**src/rtl/fetch_pkg.sv**
```systemverilog
// Shared types and constants for the instruction fetch unit.
// The ROM window is [RESET_PC, ROM_LAST]; anything outside it is a fetch fault.
package fetch_pkg;

  localparam int XLEN        = 32;
  localparam int ROM_BYTES   = 4096;
  localparam int INSTR_BYTES = 4;

  localparam logic [XLEN-1:0] RESET_PC = 32'hBFC0_0000;
  localparam logic [XLEN-1:0] ROM_LAST = RESET_PC + XLEN'(ROM_BYTES - INSTR_BYTES);

  typedef struct packed {
    logic [XLEN-1:0] pc;
    logic [XLEN-1:0] instr;
  } fetch_entry_t;

  function automatic logic in_rom_range(input logic [XLEN-1:0] addr);
    return (addr >= RESET_PC) && (addr <= ROM_LAST);
  endfunction

endpackage

```
**src/rtl/fetch_fifo.sv**
```systemverilog
// Small synchronous FIFO of {pc, instr} pairs between the fetch PC and decode.
// The head is read straight from storage, so a pushed entry is visible one edge later.
module fetch_fifo
  import fetch_pkg::*;
#(
  parameter int DEPTH = 2
) (
  input  logic         clk_i,
  input  logic         rst_n_i,
  input  logic         flush_i,
  input  logic         push_i,
  input  fetch_entry_t entry_i,
  input  logic         pop_i,
  output fetch_entry_t head_o,
  output logic         full_o,
  output logic         empty_o
);

  localparam int AW = (DEPTH > 1) ? $clog2(DEPTH) : 1;
  localparam int CW = AW + 1;

  fetch_entry_t    mem [DEPTH];
  logic [AW-1:0]   rd_ptr;
  logic [AW-1:0]   wr_ptr;
  logic [CW-1:0]   count;
  logic            do_push;
  logic            do_pop;

  assign full_o  = (count == CW'(DEPTH));
  assign empty_o = (count == '0);

  // A flush cancels both sides of the handshake in that cycle.
  assign do_pop  = pop_i & ~empty_o & ~flush_i;
  assign do_push = push_i & ~flush_i & (~full_o | do_pop);

  always_ff @(posedge clk_i) begin
    if (!rst_n_i || flush_i) begin
      rd_ptr <= '0;
      wr_ptr <= '0;
      count  <= '0;
    end else begin
      if (do_push) wr_ptr <= wr_ptr + 1'b1;
      if (do_pop)  rd_ptr <= rd_ptr + 1'b1;
      case ({do_push, do_pop})
        2'b10:   count <= count + 1'b1;
        2'b01:   count <= count - 1'b1;
        default: count <= count;
      endcase
    end
  end

  always_ff @(posedge clk_i) begin
    if (do_push) mem[wr_ptr] <= entry_i;
  end

  assign head_o = mem[rd_ptr];

endmodule

```
**src/rtl/instr_fetch_unit.sv**
```systemverilog
// Instruction fetch: owns the fetch PC, reads the ROM combinationally and buffers
// {pc, instr} pairs for decode. Redirects flush the buffer; bad PCs raise a sticky fault.
module instr_fetch_unit
  import fetch_pkg::*;
#(
  parameter int FIFO_DEPTH = 2
) (
  input  logic            clk_i,
  input  logic            rst_n_i,
  output logic [XLEN-1:0] imem_addr_o,
  input  logic [XLEN-1:0] imem_rdata_i,
  input  logic            redirect_i,
  input  logic [XLEN-1:0] redirect_pc_i,
  output logic            instr_valid_o,
  output logic [XLEN-1:0] instr_o,
  output logic [XLEN-1:0] instr_pc_o,
  input  logic            instr_ready_i,
  output logic            fault_o
);

  logic [XLEN-1:0] fetch_pc;
  logic            fault_q;
  logic            pc_bad;
  logic            pop;
  logic            push;
  logic            fifo_full;
  logic            fifo_empty;
  fetch_entry_t    head;
  fetch_entry_t    entry_in;

  assign pc_bad = (fetch_pc[1:0] != 2'b00) || !in_rom_range(fetch_pc);

  // Redirect wins: a head shown in the redirect cycle is never consumed.
  assign pop  = instr_valid_o & instr_ready_i & ~redirect_i;
  assign push = ~redirect_i & ~fault_q & ~pc_bad & (~fifo_full | pop);

  assign entry_in = '{pc: fetch_pc, instr: imem_rdata_i};

  fetch_fifo #(
    .DEPTH (FIFO_DEPTH)
  ) u_fifo (
    .clk_i   (clk_i),
    .rst_n_i (rst_n_i),
    .flush_i (redirect_i),
    .push_i  (push),
    .entry_i (entry_in),
    .pop_i   (pop),
    .head_o  (head),
    .full_o  (fifo_full),
    .empty_o (fifo_empty)
  );

  // Once faulted the PC is frozen; only reset recovers, redirects just flush.
  always_ff @(posedge clk_i) begin
    if (!rst_n_i) begin
      fetch_pc <= RESET_PC;
      fault_q  <= 1'b0;
    end else if (redirect_i) begin
      if (!fault_q) fetch_pc <= redirect_pc_i;
    end else begin
      if (push)   fetch_pc <= fetch_pc + XLEN'(INSTR_BYTES);
      if (pc_bad) fault_q  <= 1'b1;
    end
  end

  assign imem_addr_o   = fetch_pc;
  assign fault_o       = fault_q;
  assign instr_valid_o = ~fifo_empty;
  assign instr_o       = fifo_empty ? '0 : head.instr;
  assign instr_pc_o    = fifo_empty ? '0 : head.pc;

endmodule
```
**config.mk**
```make
export PLATFORM = ihp-sg13g2
export DESIGN_NAME = instr_fetch_unit
export DESIGN_NICKNAME = d
export VERILOG_FILES = /design/src/rtl/fetch_pkg.sv /design/src/rtl/fetch_fifo.sv /design/src/rtl/instr_fetch_unit.sv
export SDC_FILE = /design/constraint.sdc
export NUM_CORES = 1
export LEC_CHECK = 0
export BUFFER_PORTS_ARGS = -buffer_cell sg13g2_buf_4
export CAP_MARGIN = 20
export CORE_MARGIN = 20
export CORE_UTILIZATION = 45
export CTS_BUF_LIST = sg13g2_buf_4
export CTS_CLUSTER_DIAMETER = 80
export CTS_CLUSTER_SIZE = 7
export DETAILED_ROUTE_END_ITERATION = 16
export GPL_ROUTABILITY_DRIVEN = 0
export HOLD_SLACK_MARGIN = 0.06
export PLACE_DENSITY = 0.8
export SYNTH_ARGS = -nofsm -noshare
export SYNTH_HDL_FRONTEND = slang
export SYNTH_SLANG_ARGS = --single-unit
export TNS_END_PERCENT = 100
```
**constraint.sdc**
```tcl
create_clock -name clk_i -period 1.5 [get_ports clk_i]
set_input_delay 0 -clock clk_i [delete_from_list [all_inputs] [get_ports clk_i]]
set_output_delay 0 -clock clk_i [all_outputs]
set_load 0.01 [all_outputs]
```
==> summary.txt, run 1 <==
Critical path
  • Worst setup path category: reg2reg
  • Worst R2R Start: fault_o
  • Most frequent CP cell: buf_1
  • Start point of the critical path: fault_o
  • Crit path largest cell delay: 390 ps
  • Critical path data arrival time: about 1700 ps
  • Worst EP required: approximately 1800 ps
  • Crit path max fanout: 8
  • CP cell instances: buf_1 > nand2b_2 > buf_1 > nand2_1 > a21oi_1 > dlygate4sd3_1
  • Worst Reg-to-Reg Cells: 6
  • Crit. End Element: register
  • Startpoint types: register
  • Critical-path top delay cell: dlygate4sd3_1

Floorplanning
  • # IOs: 166
  • Core Rows: 45
  • N_taps: 0
  • Core Region: about 30,000 um^2
  • Initial Util: approximately 47%
  • Total die area: between 40,000 and 50,000 um^2
  • Chip height: 216.6 um
  • Die W: ~220 um

Timing
  • Final Hold Fails: 0
  • Relative slew slack: about nine tenths
  • TNS Setup: 0 ps
  • Fin crit share: about 96%
  • Max Transition Viols Final: 0
  • Final min period: around 1400 ps
  • RSZ-0062 raised after global routing: true
  • Tightest Pin Transition: approximately 300 ps
  • Final-report setup violation count: 0
  • Max-fanout violation count: 1
  • Setup ws final: 64.39 ps
  • Worst clock skew: approximately 11 ps
  • Maximum clock frequency: 696.6 MHz

Placement
  • Final HPWL DP: roughly 22 mm
  • Number of buffers added on ports: around 170
  • Place WS: -28.61 ps

Logic synthesis
  • Mean Syn Cell Area: roughly 19 um^2
  • Cell area after synthesis: roughly 14,000 um^2
  • Cell variety after synth: 31
  • Synth warnings: 1
  • Mapped Cells: roughly 740
  • Register area share after synthesis: between 50% and 60%
  • Synth Register Bits: about 170

GRT
  • Largest net degree at the start of global routing: 17
  • All-Layer GR Usage: 8.551%
  • First-pass GRT wire length: 46.81 mm
  • GRT overflow: 0
  • Antenna violations before repair: 0
  • Vias in the first global route: ~6,900

Clocking
  • Root buffer cell: buf_4
  • CTS Buf Count: between 40 and 50
  • Maximum root-to-sink buffer count: 3
  • CTS tree: built
  • CTS sink count: 166
  • Clk Latency, worst-skew pair: approximately 400 ps
  • H-tree levels: 5
  • Clock slew at reported path FFs: about 40 ps

Finish
  • Share of layout cells above drive strength 1: a little over a fifth
  • # diodes: 0
  • Final #Nets: 1,300
  • Synthesis-to-finish area growth: 42.06%
  • Layout fillers: around 1,400

Job
  • Max-Cap Viols: 0

Drt
  • Antenna Violating Nets Remaining: 0
  • Drc violations: 0
  • Post-Route WL: between 20 and 30 mm
  • TritonRoute pass-1 iters: 5
  • Vias per Instance: just over 5
  • Detailed Route Iter0 Violations: between 200 and 300
  • Avg WL per Cell: roughly 24 um
  • Vias after detailed routing: 6,397

Hold path
  • Worst hold start: imem_rdata_i[30]
  • Worst min path class: in2reg
  • Hold depth: 3

Status
  • Failing checks: max-fanout violations
  • Status: finished, violations left

Power and ir drop
  • Pleak: 0.7819 uW
  • VDD IR max: around 5.0 mV
  • Pwr Density: between 500 and 600 nW/um^2
  • Total Power: between 10,000 and 15,000 uW
==> repair_timing <==
item | 4_1_cts | 5_1_grt
hold buffers | 75 | 0
setup buffers | 0 | 4
setup endpoints to repair | 46 | 133
hold endpoints to repair | 102 | 0
pin swaps | 0 | 2
gates resized for setup | 2 | 30
==> Yosys cell counts <==
cell / instances / area (um^2)
dfrbpq_1: 166 / 8132
nand2_1: 92 / 667.7
mux2_1: 85 / 1542
a21oi_1: 82 / 743.9
nand2b_1: 78 / 707.6
nor2_1: 43 / 312.1
buf_1: 40 / 290.3
or2_1: 17 / 154.2
and2_1: 16 / 145.2
o21ai_1: 16 / 145.2
nor2b_1: 15 / 136.1
nand4_1: 11 / 119.8
a22oi_1: 10 / 108.5
nor3_1: 10 / 90.72
nand3_1: 9 / 81.65
buf_2: 7 / 63.50
buf_8: 7 / 165.1
inv_1: 6 / 32.66
nor4_1: 5 / 54.43
a21o_1: 4 / 50.80
and3_1: 3 / 38.10
buf_4: 3 / 43.55
and4_1: 2 / 29.03
nor4_2: 2 / 43.55
or3_1: 2 / 25.40
xnor2_1: 2 / 29.03
xor2_1: 2 / 29.03
a221oi_1: 1 / 14.52
nand3b_1: 1 / 12.70
nor2_2: 1 / 10.89
tiehi: 1 / 7.258
==> worst paths after layout <==
| path | to | slack [ps] |
|---|---|---|
| setup / recovery | imem_addr_o[15] | 60 |
| hold / removal | u_fifo.mem[1][30] | 170 |
| setup reg to reg | imem_addr_o[15] | 60 |
| hold reg to reg | u_fifo.mem[1][52] | 270 |
==> through the flow <==
step	area, um^2	std cells	util, %	hold WS, ps
after floorplan	15220	904	-	105.8
after global placement	17830	1103	59.50	173.0
after detailed placement	17830	1103	59.50	171.7
after CTS	19800	1233	66.09	152.8
after global routing	19930	1236	66.50	127.0
final	19930	1236	66.50	173.2
==> report_power, final <==
group	internal, uW	switching (uW)	total, uW
clock network	1200	1080	2280
logic	698	452	1150
registers	6830	231	7060
total	8740	1760	10500
==> worst max-delay path, delay by kind of cell (launching register included) <==
kind	cells	cell delay, ps
buffers and inverters	3	740
AND/OR/NAND/NOR	2	280
flip-flops	1	200
AO/OA/AOI/OAI	1	110
==> cell families (layout without fill, tap and decap cells) <==
group / count (synthesis) / in the layout / synth area share (%)
AO/OA/AOI/OAI: 113 / 113 / 7.577
XOR/XNOR: 4 / 4 / 0.4139
flip-flops: 166 / 166 / 57.98
buffers and inverters: 63 / 395 / 4.243
AND/OR/NAND/NOR: 307 / 307 / 18.74
other: 1 / 166 / 0.05174
multiplexers: 85 / 85 / 10.99
==> area by class of cell <==
class                   count  area [um^2]  share of cell area, %
inverters                   6        32.66                 0.1639
clock inverters             6        32.66                 0.1639
clock buffers              49        711.2                  3.569
tie cells                 166         1205                  6.046
multi-input cells         509         5327                  26.73
repair buffers            334         4480                  22.48
flip-flops and latches    166         8139                  40.84
==> flip-flops by register name (all words and copies together) (netlist names), named ones only <==
register / flops
fault_o: 1
imem_addr_o: 32
u_fifo.count: 2
u_fifo.mem: 128
u_fifo.rd_ptr: 1
u_fifo.wr_ptr: 1
==> metal layers <==
metal   global-route usage, %  wire length [um]  share of wire (%)  vias to the layer above
Metal1                      -                 -                  -                     3443
Metal2                  20.72             15890                 53                     2887
Metal3                  14.18             13810                 46                       67
Metal4                      0               298               0.99                        0
Metal5                      0                 0                  0                        -
==> placed cells by master, fill, tap and decap left out <==
cell	synthesis	routed
buf_4	3	227
tiehi	1	166
dfrbpq_1	166	162
nand2_1	92	91
mux2_1	85	85
a21oi_1	82	82
nand2b_1	78	77
dlygate4sd3_1	0	74
buf_1	40	63
nor2_1	43	40
or2_1	17	17
o21ai_1	16	16
and2_1	16	16
buf_2	7	15
nor2b_1	15	14
inv_1	6	12
nand4_1	11	11
nor3_1	10	10
a22oi_1	10	10
nand3_1	9	9
nor2_2	1	4
nor4_1	5	4
a21o_1	4	4
dfrbpq_2	0	4
buf_8	7	4
nor4_2	2	3
and3_1	3	3
xor2_1	2	2
or3_1	2	2
xnor2_1	2	2
and4_1	2	2
nor2b_2	0	1
nand2_2	0	1
nand2b_2	0	1
a221oi_1	1	1
nand3b_1	1	1
Note: power is estimated with default switching activity, not from simulation.
==> inputs of run 2 (changes only) <==
--- a/config.mk
+++ b/config.mk
@@ -5,6 +5,7 @@
 export SDC_FILE = /design/constraint.sdc
 export NUM_CORES = 1
 export LEC_CHECK = 0
+export ABC_AREA = 1
 export BUFFER_PORTS_ARGS = -buffer_cell sg13g2_buf_4
 export CAP_MARGIN = 20
 export CORE_MARGIN = 20
==> run 2 against run 1 <==
Net effect: the flow finishes with violations (max-fanout violations, negative setup slack); register-to-register slack worse by 250 ps; final area is 5.0% higher; sequential power is 3.1% lower; die area is 0.41% higher; sequential share of layout area is 1.9 points lower; wire length is 12% higher; critical path depth is 8 higher; first-iteration DRC count is 18% higher; non-clock buffer count is 65 higher; clock-buffer cell count stayed put; cell count is 15% higher; synthesized area is 0.50% higher.
==> summary.txt, run 2 <==
Finish
  • Post-route insts no fill: 1,421 (was 1,236)
  • Max reg flops: 128 (unchanged)
  • Final core occ: 68.09% (was 66.50%)
  • Share of layout cells above drive strength 1: 22.38% (was 21.04%)
  • Synthesis-to-finish area growth: 48.35% (was 42.06%)
  • Largest Register: u_fifo.mem (unchanged)
  • Most frequent cells in the layout: buf_4 (227), tiehi (166), dfrbpq_1 (157) (was buf_4 (227), tiehi (166), dfrbpq_1 (162))
  • Final #Nets: 1,485 (was 1,300)
  • Commonest non-fill, non-tap cell in the layout: buf_4 (unchanged)
  • # diodes: 0 (unchanged)

Critical path
  • Worst setup path category: reg2reg (unchanged)
  • Top delay family on crit path: simple AND/OR/NAND/NOR gates (was buffers and inverters)
  • Worst R2R Start: imem_addr_o[3] (was fault_o)
  • Worst EP required: 1780 ps (about the same)
  • CP cell instances: nand2_2 > nor3_2 > nand4_1 > nor3_2 > nand4_1 > nor3_2 > nand3_1 > buf_4 > nor2_2 > nand2_1 > o21ai_1 > o21ai_1 > nand2_1 > nand2_1 (was buf_1 > nand2b_2 > buf_1 > nand2_1 > a21oi_1 > dlygate4sd3_1)
  • Crit path largest cell delay: 200 ps (was 390 ps)
  • Crit path max fanout: 3 (was 8)
  • Start point of the critical path: imem_addr_o[3] (was fault_o)
  • Critical-path top delay cell: dfrbpq_2 (was dlygate4sd3_1)
  • Crit. End Element: register (unchanged)
  • Startpoint types: register (unchanged)
  • Critical path data arrival time: 1960 ps (was 1720 ps)
  • Worst path bufs/invs: 1 (was 3)

Drt
  • Avg WL per Cell: 23.71 um (was 24.27 um)
  • Metal3 routed WL: 14.50 mm (was 13.81 mm)
  • Vias per Instance: 5.208 (was 5.176)
  • Drc violations: 0 (unchanged)
  • Metal4 wire len: 1.052 mm (was 298 um)
  • Metal2 wire length: 18.13 mm (was 15.89 mm)
  • TritonRoute pass-1 iters: 5 (unchanged)
  • Detailed Route Iter0 Violations: 326 (was 276)
  • Vias after detailed routing: 7,401 (was 6,397)
  • Post-Route WL: 33.69 mm (was 30.00 mm)
  • Antenna Violating Nets Remaining: 0 (unchanged)

Logic synthesis
  • Cell variety after synth: 29 (was 31)
  • Mux share of post-synthesis cell area: 2.445% (was 10.99%)
  • Largest family of logic cells by synthesized area: compound AO/OA/AOI/OAI gates (was simple AND/OR/NAND/NOR gates)
  • Synth area leaders: dfrbpq_1 (58%), o21ai_1 (9.2%), nand2_1 (6.0%), a21oi_1 (5.1%), inv_1 (4.3%) (was dfrbpq_1 (58%), mux2_1 (11%), a21oi_1 (5.3%), nand2b_1 (5.0%), nand2_1 (4.8%))
  • Mean Syn Cell Area: 16.34 um^2 (was 18.98 um^2)
  • Commonest cells in the netlist: dfrbpq_1 (166), o21ai_1 (143), nand2_1 (116), inv_1 (111), a21oi_1 (79) (was dfrbpq_1 (166), nand2_1 (92), mux2_1 (85), a21oi_1 (82), nand2b_1 (78))
  • Most used DFF post-synth: dfrbpq_1 (unchanged)
  • Largest area contributor in the synthesized netlist: dfrbpq_1 (unchanged)
  • Top cell type's share of synthesized area: 57.68% (was 57.98%)
  • Synth warnings: 1 (unchanged)
  • Mapped Cells: 863 (was 739)
  • Cell area after synthesis: 14,100 um^2 (was 14,030 um^2)
  • Simple-gate share of the synthesized area: 13.37% (was 18.74%)
  • Compound-Gate Fraction of Synth Area: 17.98% (was 7.577%)
  • Synth Register Bits: 166 (unchanged)
  • XOR/XNOR share of the synthesized area: 0.8237% (was 0.4139%)
  • Register area share after synthesis: 57.68% (was 57.98%)
  • Most frequent cell after synthesis: dfrbpq_1 (unchanged)

GRT
  • Antenna violations before repair: 0 (unchanged)
  • Vias in the first global route: 7,674 (was 6,914)
  • Largest net degree at the start of global routing: 17 (unchanged)
  • GRT overflow: 0 (unchanged)
  • First-pass GRT wire length: 52.36 mm (was 46.81 mm)
  • All-Layer GR Usage: 9.491% (was 8.551%)

Power and ir drop
  • VDD IR max: 6.844 mV (was 4.992 mV)
  • Pwr Density: 494.2 nW/um^2 (was 526.7 nW/um^2)
  • Pleak: 0.7855 uW (was 0.7819 uW)
  • Switch Pwr: 1869 uW (was 1759 uW)
  • Total Power: 10,340 uW (was 10,500 uW)
  • Switching share of power: 18.08% (was 16.76%)
  • Clk pwr share: 22.4% (was 21.7%)
  • Design internal power: 8467 uW (was 8736 uW)
  • Logic pwr share: 11.4% (was 11.0%)
  • Flop pwr share: 66.2% (was 67.3%)

Timing
  • Setup ws final: -188.5 ps (was 64.39 ps)
  • Final Hold Fails: 0 (unchanged)
  • Hold Worst Slack: 158.8 ps (was 173.2 ps)
  • Maximum clock frequency: 592.2 MHz (was 696.6 MHz)
  • RSZ-0062 raised after global routing: true (unchanged)
  • Max-fanout violation count: 1 (unchanged)
  • Max Transition Viols Final: 0 (unchanged)
  • Final min period: 1689 ps (was 1436 ps)
  • Relative slew slack: 90.55% (was 88.06%)
  • Worst clock skew: 18.47 ps (was 11.16 ps)
  • Tightest Pin Transition: 236.9 ps (was 299.3 ps)
  • Fin crit share: 112.6% (was 95.71%)
  • Final-report setup violation count: 16 (was 0)

Clocking
  • Maximum root-to-sink buffer count: 3 (unchanged)
  • CTS Buf Count: 49 (unchanged)
  • H-tree levels: 5 (unchanged)
  • Root buffer cell: buf_4 (unchanged)
  • CTS sink count: 166 (unchanged)
  • CTS tree: built (unchanged)
  • Clk Latency, worst-skew pair: 400 ps (about the same)
  • Clock slew at reported path FFs: 50 ps (was 40 ps)

Floorplanning
  • Chip height: 217 um (was 216.6 um)
  • N_taps: 0 (unchanged)
  • # IOs: 166 (unchanged)
  • Core Rows: 46 (was 45)
  • Initial Util: 45.90% (was 46.81%)
  • Core Region: 30,710 um^2 (was 29,960 um^2)
  • Total die area: 47,090 um^2 (was 46,900 um^2)
  • Die W: 217 um (was 216.6 um)

Status
  • Status: finished, violations left (unchanged)
  • Failing checks: max-fanout violations, negative setup slack (was max-fanout violations)

Hold path
  • Worst min path class: in2reg (unchanged)
  • Worst hold start: imem_rdata_i[23] (was imem_rdata_i[30])

Placement
  • Number of buffers added on ports: 165 (unchanged)
  • Final HPWL DP: 24.74 mm (was 21.96 mm)
  • Place WS: -170.2 ps (was -28.61 ps)
  • Placed Instances: 1,283 (was 1,103)

Job
  • Max-Cap Viols: 0 (unchanged)
run 2: cell count changes in the layout (fill, tap and decap cells not counted), moves of 12 or more:
| cell | change |
|---|---|
| a221oi_1 | +23 |
| and2_1 | -15 |
| buf_1 | +36 |
| buf_2 | +19 |
| buf_8 | +13 |
| inv_1 | +100 |
| mux2_1 | -66 |
| nand2_1 | +20 |
| nand2b_1 | -63 |
| nor2_1 | +12 |
| o21ai_1 | +127 |
| or2_1 | -17 |
run 2: layout make-up:
class / instances / area (um^2)
Fill cell: 1415 / 9800
Sequential cell: 166 / 8148
Timing Repair Buffer: 399 / 5229
Multi-Input combinational cell: 523 / 4964
Tie cell: 166 / 1205
Clock buffer: 49 / 711.2
Inverter: 112 / 624.2
Clock inverter: 6 / 32.66
run 2: worst paths after layout:
path                       endpoint  slack (ps)  depth (start not counted)
hold / removal    u_fifo.mem[1][23]         160                          4
setup reg to reg    imem_addr_o[23]        -190                         14
setup / recovery    imem_addr_o[23]        -190                         14
hold reg to reg   u_fifo.mem[1][49]         280                          2
run 2: routing by layer:
metal / track usage, % / vias up / part of all wire (%)
Metal1: - / 3934 / -
Metal2: 24.06 / 3295 / 54
Metal3: 14.71 / 172 / 43
Metal4: 0.2523 / 0 / 3.1
Metal5: 0 / - / 0
run 2: worst register-to-register path, delay by kind of cell (launching register included):
family                 cells  stage delay [ps]
buffers and inverters      1              110
AOI/OAI and AO/OA          2              190
DFF                        1              200
and+or+nand+nor           11             1070
run 2: power groups by stage:
stage,Sequential [uW],Clock [uW],Combinational [uW]
2_1_floorplan,6870,0,542
3_3_place_gp,6900,0,932
3_5_place_dp,6910,0,982
4_1_cts,6840,2340,1120
5_1_grt,6880,2560,1300
6_report,6840,2310,1180
run 2: cell families after synthesis:
kind of cell	Yosys count
xor gates and xnor gates	8
AOI/OAI and AO/OA	260
other	1
and+or+nand+nor	236
buffers and inverters	173
DFF	166
muxes	19
run 2: what timing repair did:
item | in CTS | in global routing
setup endpoints to repair | 92 | 198
resized for setup | 23 | 42
pin swaps | 7 | 6
setup buffers | 36 | 9
hold buffers | 69 | 0
hold endpoints to repair | 102 | 0
run 2: metrics by stage:
stage               TNS, ps  area [um^2]
finish               -912.1        20910
global placement     -87.28        18620
detailed placement    -1696        18640
CTS                  -530.4        20710
global route         -13970        20910
floorplan             -1268        15310
==> inputs of run 3 (changes only) <==
==> constraint.sdc (replaced) <==
create_clock -name clk_i -period 1.91 [get_ports clk_i]
set_input_delay 0 -clock clk_i [delete_from_list [all_inputs] [get_ports clk_i]]
set_output_delay 0 -clock clk_i [all_outputs]
set_load 0.01 [all_outputs]
==> run 3 against run 2 <==
Net effect: the flow finishes with violations (max-fanout violations); setup slack gained 280 ps; final area shrank 4.6%; die area is the same; clock skew shrank 3.0 ps; first-iteration DRC count grew 3.1%; combinational power shrank 30%; via count shrank 3.2%; sequential share of layout area grew 1.8 points; critical path type unchanged.
==> summary.txt, run 3 (synthesis results as in run 2) <==
Floorplanning
  • Core Region: 30,710 um^2 (unchanged)
  • Die W: 217 um (unchanged)
  • N_taps: 0 (unchanged)
  • # IOs: 166 (unchanged)
  • Initial Util: 45.90% (unchanged)
  • Chip height: 217 um (unchanged)
  • Total die area: 47,090 um^2 (unchanged)
  • Core Rows: 46 (unchanged)

Drt
  • Vias after detailed routing: 7,164 (was 7,401)
  • TritonRoute pass-1 iters: 5 (unchanged)
  • Vias per Instance: 5.260 (was 5.208)
  • Detailed Route Iter0 Violations: 336 (was 326)
  • Drc violations: 0 (unchanged)
  • Avg WL per Cell: 23.85 um (was 23.71 um)
  • Post-Route WL: 32.49 mm (was 33.69 mm)
  • Antenna Violating Nets Remaining: 0 (unchanged)

Power and ir drop
  • Pleak: 0.8215 uW (was 0.7855 uW)
  • Pwr Density: 402.4 nW/um^2 (was 494.2 nW/um^2)
  • Total Power: 8033 uW (was 10,340 uW)
  • VDD IR max: 9.138 mV (was 6.844 mV)

Finish
  • Share of layout cells above drive strength 1: 18.28% (was 22.38%)
  • Combined flip-flop and latch cell area: 8138 um^2 (was 8148 um^2)
  • Synthesis-to-finish area growth: 41.58% (was 48.35%)
  • # diodes: 0 (unchanged)
  • Layout fillers: 1,476 (was 1,415)
  • Commonest non-fill, non-tap cell in the layout: buf_4 (unchanged)
  • Most frequent cells in the layout: buf_4 (216), tiehi (166), dfrbpq_1 (163) (was buf_4 (227), tiehi (166), dfrbpq_1 (157))
  • Final #Nets: 1,426 (was 1,485)
  • Max reg flops: 128 (unchanged)
  • Post-route insts no fill: 1,362 (was 1,421)
  • Multi-input combinational cell area: 4908 um^2 (was 4964 um^2)
  • Largest Register: u_fifo.mem (unchanged)

Clocking
  • H-tree levels: 5 (unchanged)
  • Clock slew at reported path FFs: 50 ps (about the same)
  • Maximum root-to-sink buffer count: 3 (unchanged)
  • CTS sink count: 166 (unchanged)
  • CTS tree: built (unchanged)
  • Root buffer cell: buf_4 (unchanged)
  • CTS Buf Count: 49 (unchanged)
  • Clk Latency, worst-skew pair: 400 ps (about the same)

Job
  • Max-Cap Viols: 0 (unchanged)

Timing
  • Worst clock skew: 15.51 ps (was 18.47 ps)
  • Final min period: 1819 ps (was 1689 ps)
  • Relative slew slack: 87.68% (was 90.55%)
  • Maximum clock frequency: 549.8 MHz (was 592.2 MHz)
  • Final Hold Fails: 0 (unchanged)
  • Tightest Pin Transition: 309.0 ps (was 236.9 ps)
  • Final-report setup violation count: 0 (was 16)
  • Max Transition Viols Final: 0 (unchanged)
  • Fin crit share: 95.24% (was 112.6%)
  • RSZ-0062 raised after global routing: true (unchanged)
  • TNS Setup: 0 ps (was -912.1 ps)
  • Max-fanout violation count: 1 (unchanged)

Status
  • Failing checks: max-fanout violations (was max-fanout violations, negative setup slack)
  • Status: finished, violations left (unchanged)

Critical path
  • Worst setup path category: reg2reg (unchanged)
  • Worst EP required: 2180 ps (was 1780 ps)
  • Startpoint types: register (unchanged)
  • Worst R2R Start: imem_addr_o[2] (was imem_addr_o[3])
  • Crit. End Element: register (unchanged)
  • Critical path data arrival time: 2090 ps (was 1960 ps)
  • Flop-to-flop setup slack: 90 ps (was -190 ps)
  • Crit path max fanout: 3 (unchanged)
  • Reg2reg end: imem_addr_o[23] (unchanged)
  • Worst Reg-to-Reg Cells: 12 (was 14)

Placement
  • Number of buffers added on ports: 165 (unchanged)
  • Placed Instances: 1,231 (was 1,283)
  • Final HPWL DP: 24.08 mm (was 24.74 mm)

GRT
  • Vias in the first global route: 7,516 (was 7,674)
  • Largest net degree at the start of global routing: 17 (unchanged)
  • GRT overflow: 0 (unchanged)
  • All-Layer GR Usage: 9.213% (was 9.491%)
  • First-pass GRT wire length: 50.74 mm (was 52.36 mm)
  • Antenna violations before repair: 0 (unchanged)

Hold path
  • Hold depth: 4 (unchanged)
  • Hold Path End: u_fifo.mem[1][30] (was u_fifo.mem[1][23])
  • Worst min path class: in2reg (unchanged)
  • Worst hold start: imem_rdata_i[30] (was imem_rdata_i[23])
-- run 3: worst max-delay path, stage by stage, from the launching register on --
cell      delay, ps
dfrbpq_2        200
nand2_2          60
nor3_2          130
nand4_1         170
nor3_2          140
nand4_1         180
nor3_2          130
nand3_1         180
nor3_2          180
a21oi_2          90
o21ai_1         100
nand2_1          80
nand2_1          50
-- run 3: worst max-delay path by stage --
stage,startpoint,depth (start not counted),slack (ps),endpoint
finish,imem_addr_o[2],12,90,imem_addr_o[23]
global route,imem_addr_o[2],12,-50,imem_addr_o[23]
CTS,imem_addr_o[4],12,40,imem_addr_o[23]
detailed placement,imem_addr_o[4],12,-70,imem_addr_o[23]
global placement,imem_addr_o[4],13,90,imem_addr_o[30]
floorplan,imem_addr_o[3],13,60,imem_addr_o[30]
-- run 3: cell type report --
type | count | share of cell area (%)
inverters | 112 | 3.072
flip-flops and latches | 166 | 40.77
clock buffers | 49 | 3.563
clock inverters | 6 | 0.1636
repair buffers | 340 | 21.81
tie cells | 166 | 6.036
multi-input cells | 523 | 24.59
-- run 3: power breakdown --
| part | total, uW | internal (uW) | switching (uW) |
|---|---|---|---|
| Clock | 1810 | 947 | 865 |
| Sequential | 5390 | 5200 | 193 |
| Combinational | 830 | 448 | 382 |
-- run 3: per-stage QoR --
| step | util (%) | setup WS, ps | cell area [um^2] | hold WS, ps |
|---|---|---|---|---|
| after floorplan | - | 58.20 | 15300 | 99.00 |
| after global placement | 58.64 | 88.03 | 18010 | 167.0 |
| after detailed placement | 58.64 | -69.06 | 18010 | 172.0 |
| after CTS | 64.77 | 37.06 | 19890 | 133.2 |
| after global routing | 64.99 | -45.08 | 19960 | 113.8 |
| final | 64.99 | 90.99 | 19960 | 156.8 |
-- run 3: what timing repair did --
| action | CTS | global route |
|---|---|---|
| setup endpoints to repair | 3 | 31 |
| hold buffers | 68 | 0 |
| gates resized for setup | 0 | 11 |
| gates cloned | 0 | 0 |
| setup buffers | 4 | 4 |
| endpoints found under the hold margin | 102 | 0 |
| pin swaps | 4 | 9 |
-- run 3: metal layers --
metal,up-vias,wire [um],track usage [%]
Metal3,158,14580,14.68
Metal4,0,951,0.09343
Metal1,3811,-,-
Metal2,3195,16950,22.98
Metal5,-,0,0
